[src/rtl/int_rf_pkg.sv]
// Shared constants, address-width helper and default address type for the
// integer register file and its scoreboard.
package int_rf_pkg;

  localparam int XLEN_D  = 32;
  localparam int NREGS_D = 32;

  // Address width for n registers; never narrower than one bit.
  function automatic int rf_aw(input int n);
    return (n <= 2) ? 1 : $clog2(n);
  endfunction

  localparam int AW_D = rf_aw(NREGS_D);

  typedef logic [AW_D-1:0] rf_addr_t;

endpackage

[src/rtl/int_regfile_sb_if.sv]
// Decode/writeback bundle of the register file: read ports, issue, writeback,
// flush and the scoreboard status outputs.
interface int_regfile_sb_if
  import int_rf_pkg::*;
#(
  parameter int XLEN  = XLEN_D,
  parameter int NREGS = NREGS_D,
  parameter int NRD   = 3,
  parameter int NWR   = 1
);
  localparam int AW = rf_aw(NREGS);

  // There is no backpressure: issue and writeback are single-cycle strobes
  // (iss_valid_i, wb_valid_i[w]) that the register file always accepts on the
  // rising edge where they are high; reads are combinational with no handshake.
  logic [NRD*AW-1:0]   rd_addr_i;
  logic [NRD*XLEN-1:0] rd_data_o;
  logic [NRD-1:0]      rd_ready_o;
  logic                iss_valid_i;
  logic [AW-1:0]       iss_addr_i;
  logic [NWR-1:0]      wb_valid_i;
  logic [NWR*AW-1:0]   wb_addr_i;
  logic [NWR*XLEN-1:0] wb_data_i;
  logic                flush_i;
  logic [NREGS-1:0]    pend_vec_o;
  logic [AW:0]         pend_cnt_o;

  modport master (
    output rd_addr_i, iss_valid_i, iss_addr_i, wb_valid_i, wb_addr_i, wb_data_i, flush_i,
    input  rd_data_o, rd_ready_o, pend_vec_o, pend_cnt_o
  );

  modport slave (
    input  rd_addr_i, iss_valid_i, iss_addr_i, wb_valid_i, wb_addr_i, wb_data_i, flush_i,
    output rd_data_o, rd_ready_o, pend_vec_o, pend_cnt_o
  );

endinterface

[src/rtl/int_rf_scoreboard.sv]
// Pending-bit scoreboard: flush beats issue beats writeback. The count register
// tracks the population of the next-state vector so it always matches pend_vec.
module int_rf_scoreboard
  import int_rf_pkg::*;
#(
  parameter int NREGS = NREGS_D,
  parameter int NWR   = 1,
  parameter int AW    = rf_aw(NREGS)
) (
  input  logic              clk_i,
  input  logic              rsn_i,
  input  logic              iss_valid,
  input  logic [AW-1:0]     iss_addr,
  input  logic [NWR-1:0]    wb_valid,
  input  logic [NWR*AW-1:0] wb_addr,
  input  logic              flush,
  output logic [NREGS-1:0]  pend_vec,
  output logic [AW:0]       pend_cnt
);

  logic [NREGS-1:0] pend_q, pend_nxt;
  logic [AW:0]      cnt_q, cnt_nxt;

  always_comb begin
    pend_nxt = pend_q;
    if (flush) begin
      pend_nxt = '0;
    end else begin
      for (int w = 0; w < NWR; w++) begin
        if (wb_valid[w]) pend_nxt[wb_addr[w*AW +: AW]] = 1'b0;
      end
      // Applied after the clears so a same-cycle issue keeps its new producer outstanding.
      if (iss_valid) pend_nxt[iss_addr] = 1'b1;
    end
    pend_nxt[0] = 1'b0;
  end

  always_comb begin
    cnt_nxt = '0;
    for (int r = 0; r < NREGS; r++) begin
      cnt_nxt = cnt_nxt + (AW+1)'(pend_nxt[r]);
    end
  end

  always_ff @(posedge clk_i or negedge rsn_i) begin
    if (!rsn_i) begin
      pend_q <= '0;
      cnt_q  <= '0;
    end else begin
      pend_q <= pend_nxt;
      cnt_q  <= cnt_nxt;
    end
  end

  assign pend_vec = pend_q;
  assign pend_cnt = cnt_q;

endmodule

[src/rtl/int_regfile_sb.sv]
// Integer register file with NRD combinational read ports, NWR writeback ports,
// optional same-cycle write-to-read bypass and an integrated pending scoreboard.
module int_regfile_sb
  import int_rf_pkg::*;
#(
  parameter int XLEN   = XLEN_D,
  parameter int NREGS  = NREGS_D,
  parameter int NRD    = 3,
  parameter int NWR    = 1,
  parameter int BYPASS = 1
) (
  input logic             clk_i,
  input logic             rsn_i,
  int_regfile_sb_if.slave rf
);

  localparam int AW = rf_aw(NREGS);

  logic [XLEN-1:0] regs_q [NREGS];
  logic [AW-1:0]   rd_sel [NRD];

  // Ascending port order makes the highest-index writer win on an address clash.
  always_ff @(posedge clk_i or negedge rsn_i) begin
    if (!rsn_i) begin
      for (int r = 0; r < NREGS; r++) regs_q[r] <= '0;
    end else begin
      for (int w = 0; w < NWR; w++) begin
        if (rf.wb_valid_i[w] && (rf.wb_addr_i[w*AW +: AW] != '0)) begin
          regs_q[rf.wb_addr_i[w*AW +: AW]] <= rf.wb_data_i[w*XLEN +: XLEN];
        end
      end
    end
  end

  always_comb begin
    for (int k = 0; k < NRD; k++) rd_sel[k] = rf.rd_addr_i[k*AW +: AW];
  end

  always_comb begin
    rf.rd_data_o  = '0;
    rf.rd_ready_o = '0;
    for (int k = 0; k < NRD; k++) begin
      rf.rd_data_o[k*XLEN +: XLEN] = regs_q[rd_sel[k]];
      rf.rd_ready_o[k]             = ~rf.pend_vec_o[rd_sel[k]];
      if (BYPASS != 0) begin
        for (int w = 0; w < NWR; w++) begin
          if (rf.wb_valid_i[w] && (rf.wb_addr_i[w*AW +: AW] == rd_sel[k])) begin
            rf.rd_data_o[k*XLEN +: XLEN] = rf.wb_data_i[w*XLEN +: XLEN];
            rf.rd_ready_o[k]             = 1'b1;
          end
        end
      end
      if (rd_sel[k] == '0) begin
        rf.rd_data_o[k*XLEN +: XLEN] = '0;
        rf.rd_ready_o[k]             = 1'b1;
      end
    end
  end

  int_rf_scoreboard #(
    .NREGS (NREGS),
    .NWR   (NWR),
    .AW    (AW)
  ) u_sb (
    .clk_i     (clk_i),
    .rsn_i     (rsn_i),
    .iss_valid (rf.iss_valid_i),
    .iss_addr  (rf.iss_addr_i),
    .wb_valid  (rf.wb_valid_i),
    .wb_addr   (rf.wb_addr_i),
    .flush     (rf.flush_i),
    .pend_vec  (rf.pend_vec_o),
    .pend_cnt  (rf.pend_cnt_o)
  );

endmodule

[src/flat_wrapper.sv]
// flat-port wrapper written by rule: the top's interface ports become plain ports
module int_regfile_sb_flat import int_rf_pkg::*;
#(
  parameter int XLEN   = XLEN_D,
  parameter int NREGS  = NREGS_D,
  parameter int NRD    = 3,
  parameter int NWR    = 1,
  parameter int BYPASS = 1
)
  (clk_i, rsn_i, rf_rd_addr_i, rf_iss_valid_i, rf_iss_addr_i, rf_wb_valid_i, rf_wb_addr_i, rf_wb_data_i, rf_flush_i, rf_rd_data_o, rf_rd_ready_o, rf_pend_vec_o, rf_pend_cnt_o);
  int_regfile_sb_if #(.XLEN(XLEN), .NREGS(NREGS), .NRD(NRD), .NWR(NWR)) rf_i ();
  input logic clk_i;
  input logic rsn_i;
  input wire logic [$bits(rf_i.rd_addr_i)-1:0] rf_rd_addr_i;
  input wire logic [$bits(rf_i.iss_valid_i)-1:0] rf_iss_valid_i;
  input wire logic [$bits(rf_i.iss_addr_i)-1:0] rf_iss_addr_i;
  input wire logic [$bits(rf_i.wb_valid_i)-1:0] rf_wb_valid_i;
  input wire logic [$bits(rf_i.wb_addr_i)-1:0] rf_wb_addr_i;
  input wire logic [$bits(rf_i.wb_data_i)-1:0] rf_wb_data_i;
  input wire logic [$bits(rf_i.flush_i)-1:0] rf_flush_i;
  output wire logic [$bits(rf_i.rd_data_o)-1:0] rf_rd_data_o;
  output wire logic [$bits(rf_i.rd_ready_o)-1:0] rf_rd_ready_o;
  output wire logic [$bits(rf_i.pend_vec_o)-1:0] rf_pend_vec_o;
  output wire logic [$bits(rf_i.pend_cnt_o)-1:0] rf_pend_cnt_o;
  assign rf_i.rd_addr_i = rf_rd_addr_i;
  assign rf_i.iss_valid_i = rf_iss_valid_i;
  assign rf_i.iss_addr_i = rf_iss_addr_i;
  assign rf_i.wb_valid_i = rf_wb_valid_i;
  assign rf_i.wb_addr_i = rf_wb_addr_i;
  assign rf_i.wb_data_i = rf_wb_data_i;
  assign rf_i.flush_i = rf_flush_i;
  assign rf_rd_data_o = rf_i.rd_data_o;
  assign rf_rd_ready_o = rf_i.rd_ready_o;
  assign rf_pend_vec_o = rf_i.pend_vec_o;
  assign rf_pend_cnt_o = rf_i.pend_cnt_o;
  int_regfile_sb #(.XLEN(XLEN), .NREGS(NREGS), .NRD(NRD), .NWR(NWR), .BYPASS(BYPASS)) u_core (.clk_i(clk_i), .rsn_i(rsn_i), .rf(rf_i));
endmodule
[config.mk]
export PLATFORM = ihp-sg13g2
export DESIGN_NAME = int_regfile_sb_flat
export DESIGN_NICKNAME = d
export VERILOG_FILES = /design/src/rtl/int_rf_pkg.sv /design/src/rtl/int_regfile_sb_if.sv /design/src/rtl/int_rf_scoreboard.sv /design/src/rtl/int_regfile_sb.sv /design/src/flat_wrapper.sv
export SDC_FILE = /design/constraint.sdc
export NUM_CORES = 2
export LEC_CHECK = 0
export ABC_CLOCK_PERIOD_IN_PS = 6400
export CAP_MARGIN = 25
export CORE_UTILIZATION = 40
export CTS_CLUSTER_SIZE = 6
export DETAILED_ROUTE_END_ITERATION = 16
export DONT_BUFFER_PORTS = 1
export GPL_TIMING_DRIVEN = 0
export PLACE_DENSITY_LB_ADDON = 0.15
export SLEW_MARGIN = 25
export SYNTH_ARGS = -nofsm -noshare
export SYNTH_HDL_FRONTEND = slang
export SYNTH_SLANG_ARGS = --single-unit
[constraint.sdc]
create_clock -name clk_i -period 6.4 [get_ports clk_i]
set_clock_uncertainty 0.2 [all_clocks]
set_input_delay 0 -clock clk_i [delete_from_list [all_inputs] [get_ports clk_i]]
set_output_delay 0 -clock clk_i [all_outputs]
set_load 0.01 [all_outputs]
# Yosys cells after proc, flatten, opt, wreduce, memory -nomap -nowiden
# Index checks and enable logic that the tools add are counted.
[totals]
n_memories = 0
mem_bits_rw = 0
latchBits = 0
reg_bits = 1061
in_bits = 62
elab_cells = 138
out_inout_bits = 137
romBits = 0
[op_classes]
n_bitwise = 10
shifts = 0
add_sub_neg = 30
n_div = 0
order_cmp = 12
n_eq_ne = 3
n_mux = 38
n_reduce_logical = 11
mul = 0
[op_table]
columns = ["operator", "count"]
rows = [
  ["$bwmux 1024", 1],
  ["$mux 32", 17],
  ["$bmux 32 s5", 3],
  ["$demux 32 s5", 1],
  ["$add 6x1->6", 25],
  ["$and 32x32->32", 1],
  ["$not 32->32", 1],
  ["$or 32x32->32", 1],
  ["$lt 5x6->1 const B", 5],
  ["$ge 6x6->1 const B", 4],
  ["$not 5->6", 4],
  ["$bmux 1 s5", 3],
  ["$eq 5x5->1", 3],
  ["$logic_not 5->1", 3],
  ["$mux 1", 11],
  ["$demux 1 s5", 2],
  ["$ge 5x1->1 const B", 2],
  ["$logic_and 1x1->1", 7],
  ["$add 5x1->6", 1],
  ["$lt 6x1->1 const B", 1],
  ["$add 4x1->5", 1],
  ["$reduce_bool 5->1", 1],
  ["$add 3x1->4", 1],
  ["$add 2x1->3", 1],
  ["other kinds (2)", 4],
]

# Logic depth before layout (Yosys ltp)
[logic_depth]
depth_word = 41
depth_mapped = 23
mapped_depth_nobuf = 16

# Modules after synthesis
# From an unflattened synthesis, not the netlist that was laid out.
[unflattened]
cells_unflattened = 5419
area_unflattened_um2 = 127318.9
[by_module_without_submodules]
columns = ["module", "cells_each", "n_inst", "area_per_inst_um2", "seq_area_each_um2"]
rows = [
  ["int_regfile_sb", 4938, 1, 120954.6, 48596.9],
  ["int_rf_scoreboard", 481, 1, 6364.3, 1763.6],
]

# Worst setup path after synthesis
# Ideal clock, no wire load.
[synth_path]
path_kind = "input-to-reg"
start = "in rf_wb_valid_i"
end = "reg u_core.u_sb.cnt_q[3] (netlist: u_core.u_sb.pend_cnt[3])"
stages = 20
n_path_buf = 5
t_arrival_ns = 2.353
setup_slack_ns = 3.722
required_ns = 6.075
setup_ns = 0.125
cell_sequence = "buf_16 > nor2b_2 > buf_8 > nand3_1 > buf_4 > a22oi_1 > buf_8 > xnor2_1 > mux2_2 > xnor2_1 > or3_2 > buf_8 > and2_2 > xnor2_1 > xnor2_1 > a21oi_2 > o21ai_1 > a21o_2 > a21oi_2 > xor2_1"
[synth_between]
elab_chain_len = 35
[synth_rtl]
columns = ["item", "line_no", "rtl"]
rows = [
  ["from (decl)", "flat_wrapper.sv:17", "input wire logic [$bits(rf_i.wb_valid_i)-1:0] rf_wb_valid_i;"],
  ["$mux 32 *", "int_rf_scoreboard.sv:30", "if (wb_valid[w]) pend_nxt[wb_addr[w*AW +: AW]] = 1'b0;"],
  ["$mux 32 *", "int_rf_scoreboard.sv:26", "if (flush) begin"],
  ["$or 32x32->32 (no source line)", "n/a", ""],
  ["$mux 32 *", "int_rf_scoreboard.sv:33", "if (iss_valid) pend_nxt[iss_addr] = 1'b1;"],
  ["$mux 32 *", "int_rf_scoreboard.sv:26", ""],
  ["$add 1x1->2", "int_rf_scoreboard.sv:41", "cnt_nxt = cnt_nxt + (AW+1)'(pend_nxt[r]);"],
  ["$add 2x1->3", "int_rf_scoreboard.sv:41", ""],
  ["$add 3x1->4", "int_rf_scoreboard.sv:41", ""],
  ["$add 4x1->5", "int_rf_scoreboard.sv:41", ""],
  ["$add 5x1->6", "int_rf_scoreboard.sv:41", ""],
  ["$add 6x1->6 (24 in series)", "int_rf_scoreboard.sv:41", ""],
  ["$add 6x1->6 *", "int_rf_scoreboard.sv:41", ""],
  ["via u_core.u_sb.cnt_nxt[3]", "int_rf_scoreboard.sv:22", "logic [AW:0] cnt_q, cnt_nxt;"],
  ["to (signal assigned)", "int_rf_scoreboard.sv:51", "cnt_q <= cnt_nxt;"],
  ["to (decl)", "int_rf_scoreboard.sv:22", ""],
]
# Mark *: on every way through the listed nets, which the timed path passes. The rest lies on a longest branch. The select of a mux whose other input is x is not followed.
# A chain may end at the register's enable or synchronous reset.

# Worst setup path after layout
[layout_path]
start = "in rf_rd_addr_i[10]"
end = "out rf_rd_data_o[86]"
[layout_between]
elab_chain_len = 6
elab_cells_between_ends = 9
classes_between = "eq/ne: 1; mux: 5; bitwise: 1; reduce/logical: 2"
[layout_rtl]
columns = ["item", "line_no", "rtl"]
rows = [
  ["from (decl)", "flat_wrapper.sv:14", "input wire logic [$bits(rf_i.rd_addr_i)-1:0] rf_rd_addr_i;"],
  ["$not 5->6 (not written as such)", "int_regfile_sb.sv:43", "rf.rd_data_o[k*XLEN +: XLEN] = regs_q[rd_sel[k]];"],
  ["$bmux 32 s5", "int_regfile_sb.sv:43", ""],
  ["$mux 32 (not written as such) (2 in series)", "int_regfile_sb.sv:43", ""],
  ["$mux 32", "int_regfile_sb.sv:47", "if (rf.wb_valid_i[w] && (rf.wb_addr_i[w*AW +: AW] == rd_sel[k])) begin"],
  ["$mux 32 *", "int_regfile_sb.sv:53", "if (rd_sel[k] == '0) begin"],
  ["to (decl)", "flat_wrapper.sv:21", "output wire logic [$bits(rf_i.rd_data_o)-1:0] rf_rd_data_o;"],
]
# Every way passes the cells marked *; elsewhere a longest branch is shown, timed or not. The select of a mux whose other input is x is not followed.

==> flow_summary.yaml <==
detailed_routing:
  ant_nets: 0
  drt-total-wl_um: 607100
  drc: 0
  drtPass1Iterations: 5
  drtIter0Drc: 9831
  avgViaCountPerCell: 10.02
  wl_per_cell_um: 101.7
  vias: 59810
clocking:
  cts_tree: "done"
  post_cts_resized: 0
  cts_setup_buffers: 0
  cts_inserted_buffers: 221
  cts_buffer_depth: 4
  cts_max_level: 5
  cts.sinks: 1028
  clock_latency_ns: 0.45
  clkTransAtPathRegs_ns: 0.02
  clockRootBuffer: "buf_16"
run_status:
  run_status: "finished with violations"
  violations: "max-fanout violations"
floorplanning:
  fp.dieArea_um2: 337000
  rows: 143
  core-area_um2: 294500
  initial_core_util_pct: 40.42
  ios: 199
  die_h_um: 580.5
  nWellTaps: 0
  die_w_um: 580.5
sta:
  slew_viol_final: 0
  final-hold-violation-count: 0
  setup_tns_ns: 0
  max_freq_mhz: 173.3
  slew-limit-headroom_pct: 58.34
  drv_fanout: 1
  setup-violations-final: 0
  min_period_over_period_pct: 90.15
  rsz0062_at_grt: "no"
  min_period_ns: 5.769
  fin_ws_ns: 0.6305
  worst_pin_slew_ns: 1.045
setup_path:
  cp_slowest_cell: "buf_1"
  max_stage_delay_ns: 0.79
  cp-end-kind: "primary output"
  worstSetupPathType: "in -> out"
  cp.arrival_ns: 5.57
  cp.buffers_inverters: 10
  startpoint_type: "input port"
  crit_fanout: 8
  cp.required_ns: 6.20
  cpMostUsedCell: "buf_1"
  crit_chain: "buf_1 -> buf_1 -> buf_1 -> buf_1 -> buf_1 -> buf_1 -> buf_1 -> nor4_1 -> buf_1 -> buf_1 -> buf_1 -> nor2_1"
  cpLargestDelayFamily: "buffers and inverters"
layout:
  fin_nets: 6019
  design_area_um2: 136900
  drive_above_1_share_pct: 5.747
  fillers: 16120
  syn2layout_area_growth_pct: 15.03
yosys:
  synth.area.mux_share_pct: 43.10
  synth_xor_xnor_area_share_pct: 0.7926
  synth.area.top_cells: "dfrbpq_1, mux4_1, mux2_1, buf_1, a21oi_1"
  synthSimpleGateAreaFrac_pct: 4.460
  synth_seq_cells: 1028
  synth_area_leader_cell: "dfrbpq_1"
  syn-cell-area_um2: 119000
  ys.flop_type: "dfrbpq_1"
  synth_compound_area_share_pct: 4.535
  synth_cell_types: 43
  synth.avg_cell_area_um2: 24.17
  yosysTopAreaCellShare_pct: 42.31
  yosysWarnings: 1
  synth_comb_area_leader: "multiplexers"
  syn-instance-count: 4924
  synth_seq_area_share_pct: 42.31
power_and_ir_drop:
  p_per_area_nw_per_um2: 168.4
  pwr-share-seq_pct: 48.5
  power.leakage_nw: 10910
  comb_power_share_pct: 17.5
  power.share.clock_pct: 34.0
  ir_worst_vdd_mv: 4.101
  power.switching_mw: 5.383
  internal_power_mw: 17.67
  switching_share_pct: 23.34
placement:
  place.gp.congestion: 0.5997
  hpwl_um: 460800
  dpl-instance-area_um2: 123400
  place_ws_ns: 0.9692
  placement.io_buffers: 0
global_routing:
  grt_remaining_overflow: 0
  grt_use_total_pct: 22.14
  grt_pass1_vias: 53160
  grt_max_degree: 356
  grt_first_pass_wirelength_um: 729700
  antenna_found_initial: 15
hold_path:
  hold_class: "in -> reg"
run:
  max_cap_viol_count: 0
synth_stat cells (2+ instances only):
cell and instances:
nand4_1 2, inv_1 78, a21oi_2 4, nor2b_1 52
nor3_1 41, o21ai_1 110, nor4_1 10, or4_1 2
mux2_1 1161, buf_2 25, nor2_1 198, nor2b_2 2
buf_1 608, buf_8 12, xor2_1 26, and3_1 11
dfrbpq_1 1028, a21o_1 6, a22oi_1 82, nand2b_1 116
a21o_2 2, a21oi_1 201, mux2_2 3, or2_1 8
and4_1 2, nand2_1 92, or3_1 3, nand3_1 69
a221oi_1 105, and2_1 8, mux4_1 792, buf_4 6
xnor2_1 39, buf_16 6, nor2_2 6
final cells by class:
class	instances	area, um2	area share, %
antenna	4	21.77	0.01590
buffer	657	5282	3.857
clock buffer	233	10570	7.719
clock inverter	1	10.89	0.007950
inverter	79	431.8	0.3154
multi-input combinational	3159	62960	45.98
sequential	1028	50360	36.78
tie	2	14.52	0.01060
timing repair buffer	809	7283	5.319
worst reg2reg max path, stage delays in order (launching register included):
cell,delay (ns)
dfrbpq_1,0.32
a22oi_1,0.13
dlygate4sd3_1,0.40
buf_1,0.10
xnor2_1,0.14
xnor2_1,0.14
o21ai_1,0.14
nand2_1,0.13
xnor2_1,0.16
xnor2_1,0.26
xnor2_1,0.25
a21oi_2,0.12
o21ai_1,0.10
a21o_2,0.14
a21oi_2,0.07
xor2_1,0.10
power groups by stage:
stage | Clock, mW | Sequential, mW | Combinational (mW)
final | 7.84 | 11.2 | 4.05
after global routing | 7.95 | 11.2 | 4.09
after global placement | 0 | 11.3 | 3.56
after CTS | 7.68 | 11.1 | 3.84
after floorplan | 0 | 10.8 | 2.52
after detailed placement | 0 | 11.2 | 3.79
repair_timing:
action	in CTS	in global routing
hold buffers	88	1
endpoints found under the setup margin	0	0
hold endpoints to repair	1017	5
state kept, by name (all words and copies together), names as in the netlist:
signal	cells
u_core.u_sb.pend_vec	31
u_core.regs_q	992
u_core.u_sb.pend_cnt	5
stage by stage:
| step | hold slack (ns) | power, mW | util [%] | cells |
|---|---|---|---|---|
| after detailed placement | -0.07175 | 14.97 | 41.91 | 5455 |
| final | 0.1159 | 23.06 | 46.50 | 5972 |
| after CTS | 0.004436 | 22.66 | 45.99 | 5777 |
| after global placement | -0.02108 | 14.81 | 40.42 | 4925 |
| after floorplan | -0.1030 | 13.36 | - | 4925 |
| after global routing | 0.04691 | 23.28 | 46.49 | 5970 |
routing by layer:
metal | global-route usage, % | part of all wire (%) | wire (um)
Metal2 | 42.76 | 36 | 220000
Metal4 | 7.321 | 15 | 88970
Metal5 | 3.429 | 5.1 | 30660
Metal3 | 35.84 | 44 | 267500
logic make-up (layout without fill, tap and decap cells):
family                 Yosys count  count (layout)
AND/OR/NAND/NOR                628             628
multiplexers                  1956            1956
other                            1               6
flip-flops                    1028            1028
XOR/XNOR                        65              65
buffers and inverters          736            1779
AO/OA/AOI/OAI                  510             510
final timing paths:
kind | slack, ns | startpoint | to | cells past startpoint
min in group asynchronous | 0.32 | rsn_i | u_core.regs_q[960] | 3
min reg2reg | 0.14 | u_core.regs_q[446] | u_core.regs_q[446] | 1
max reg2reg | 3.35 | u_core.u_sb.pend_vec[20] | u_core.u_sb.pend_cnt[3] | 15
max in group asynchronous | 1.92 | rsn_i | u_core.regs_q[806] | 16
min | 0.12 | rf_wb_data_i[0] | u_core.regs_q[960] | 3
max | 0.63 | rf_rd_addr_i[10] | rf_rd_data_o[86] | 12
cell usage in the layout, fill, tap and decap left out, types with 3 or more instances in the layout:
cell / instances
mux4_1: 792
a21oi_1: 201
inv_1: 78
buf_16: 239
buf_2: 25
nand2b_1: 116
dfrbpq_1: 1028
buf_4: 6
nor2_2: 6
and3_1: 11
nand3_1: 69
or3_1: 3
nor2_1: 198
a21o_1: 6
mux2_2: 3
antennanp: 4
a221oi_1: 105
a22oi_1: 82
nor4_1: 10
and2_1: 8
nor2b_1: 52
buf_1: 1291
or2_1: 8
xnor2_1: 39
xor2_1: 26
nor3_1: 41
nand2_1: 92
buf_8: 49
dlygate4sd3_1: 89
mux2_1: 1161
o21ai_1: 110
a21oi_2: 4
No activity file was read; power rests on OpenSTA's default activity.
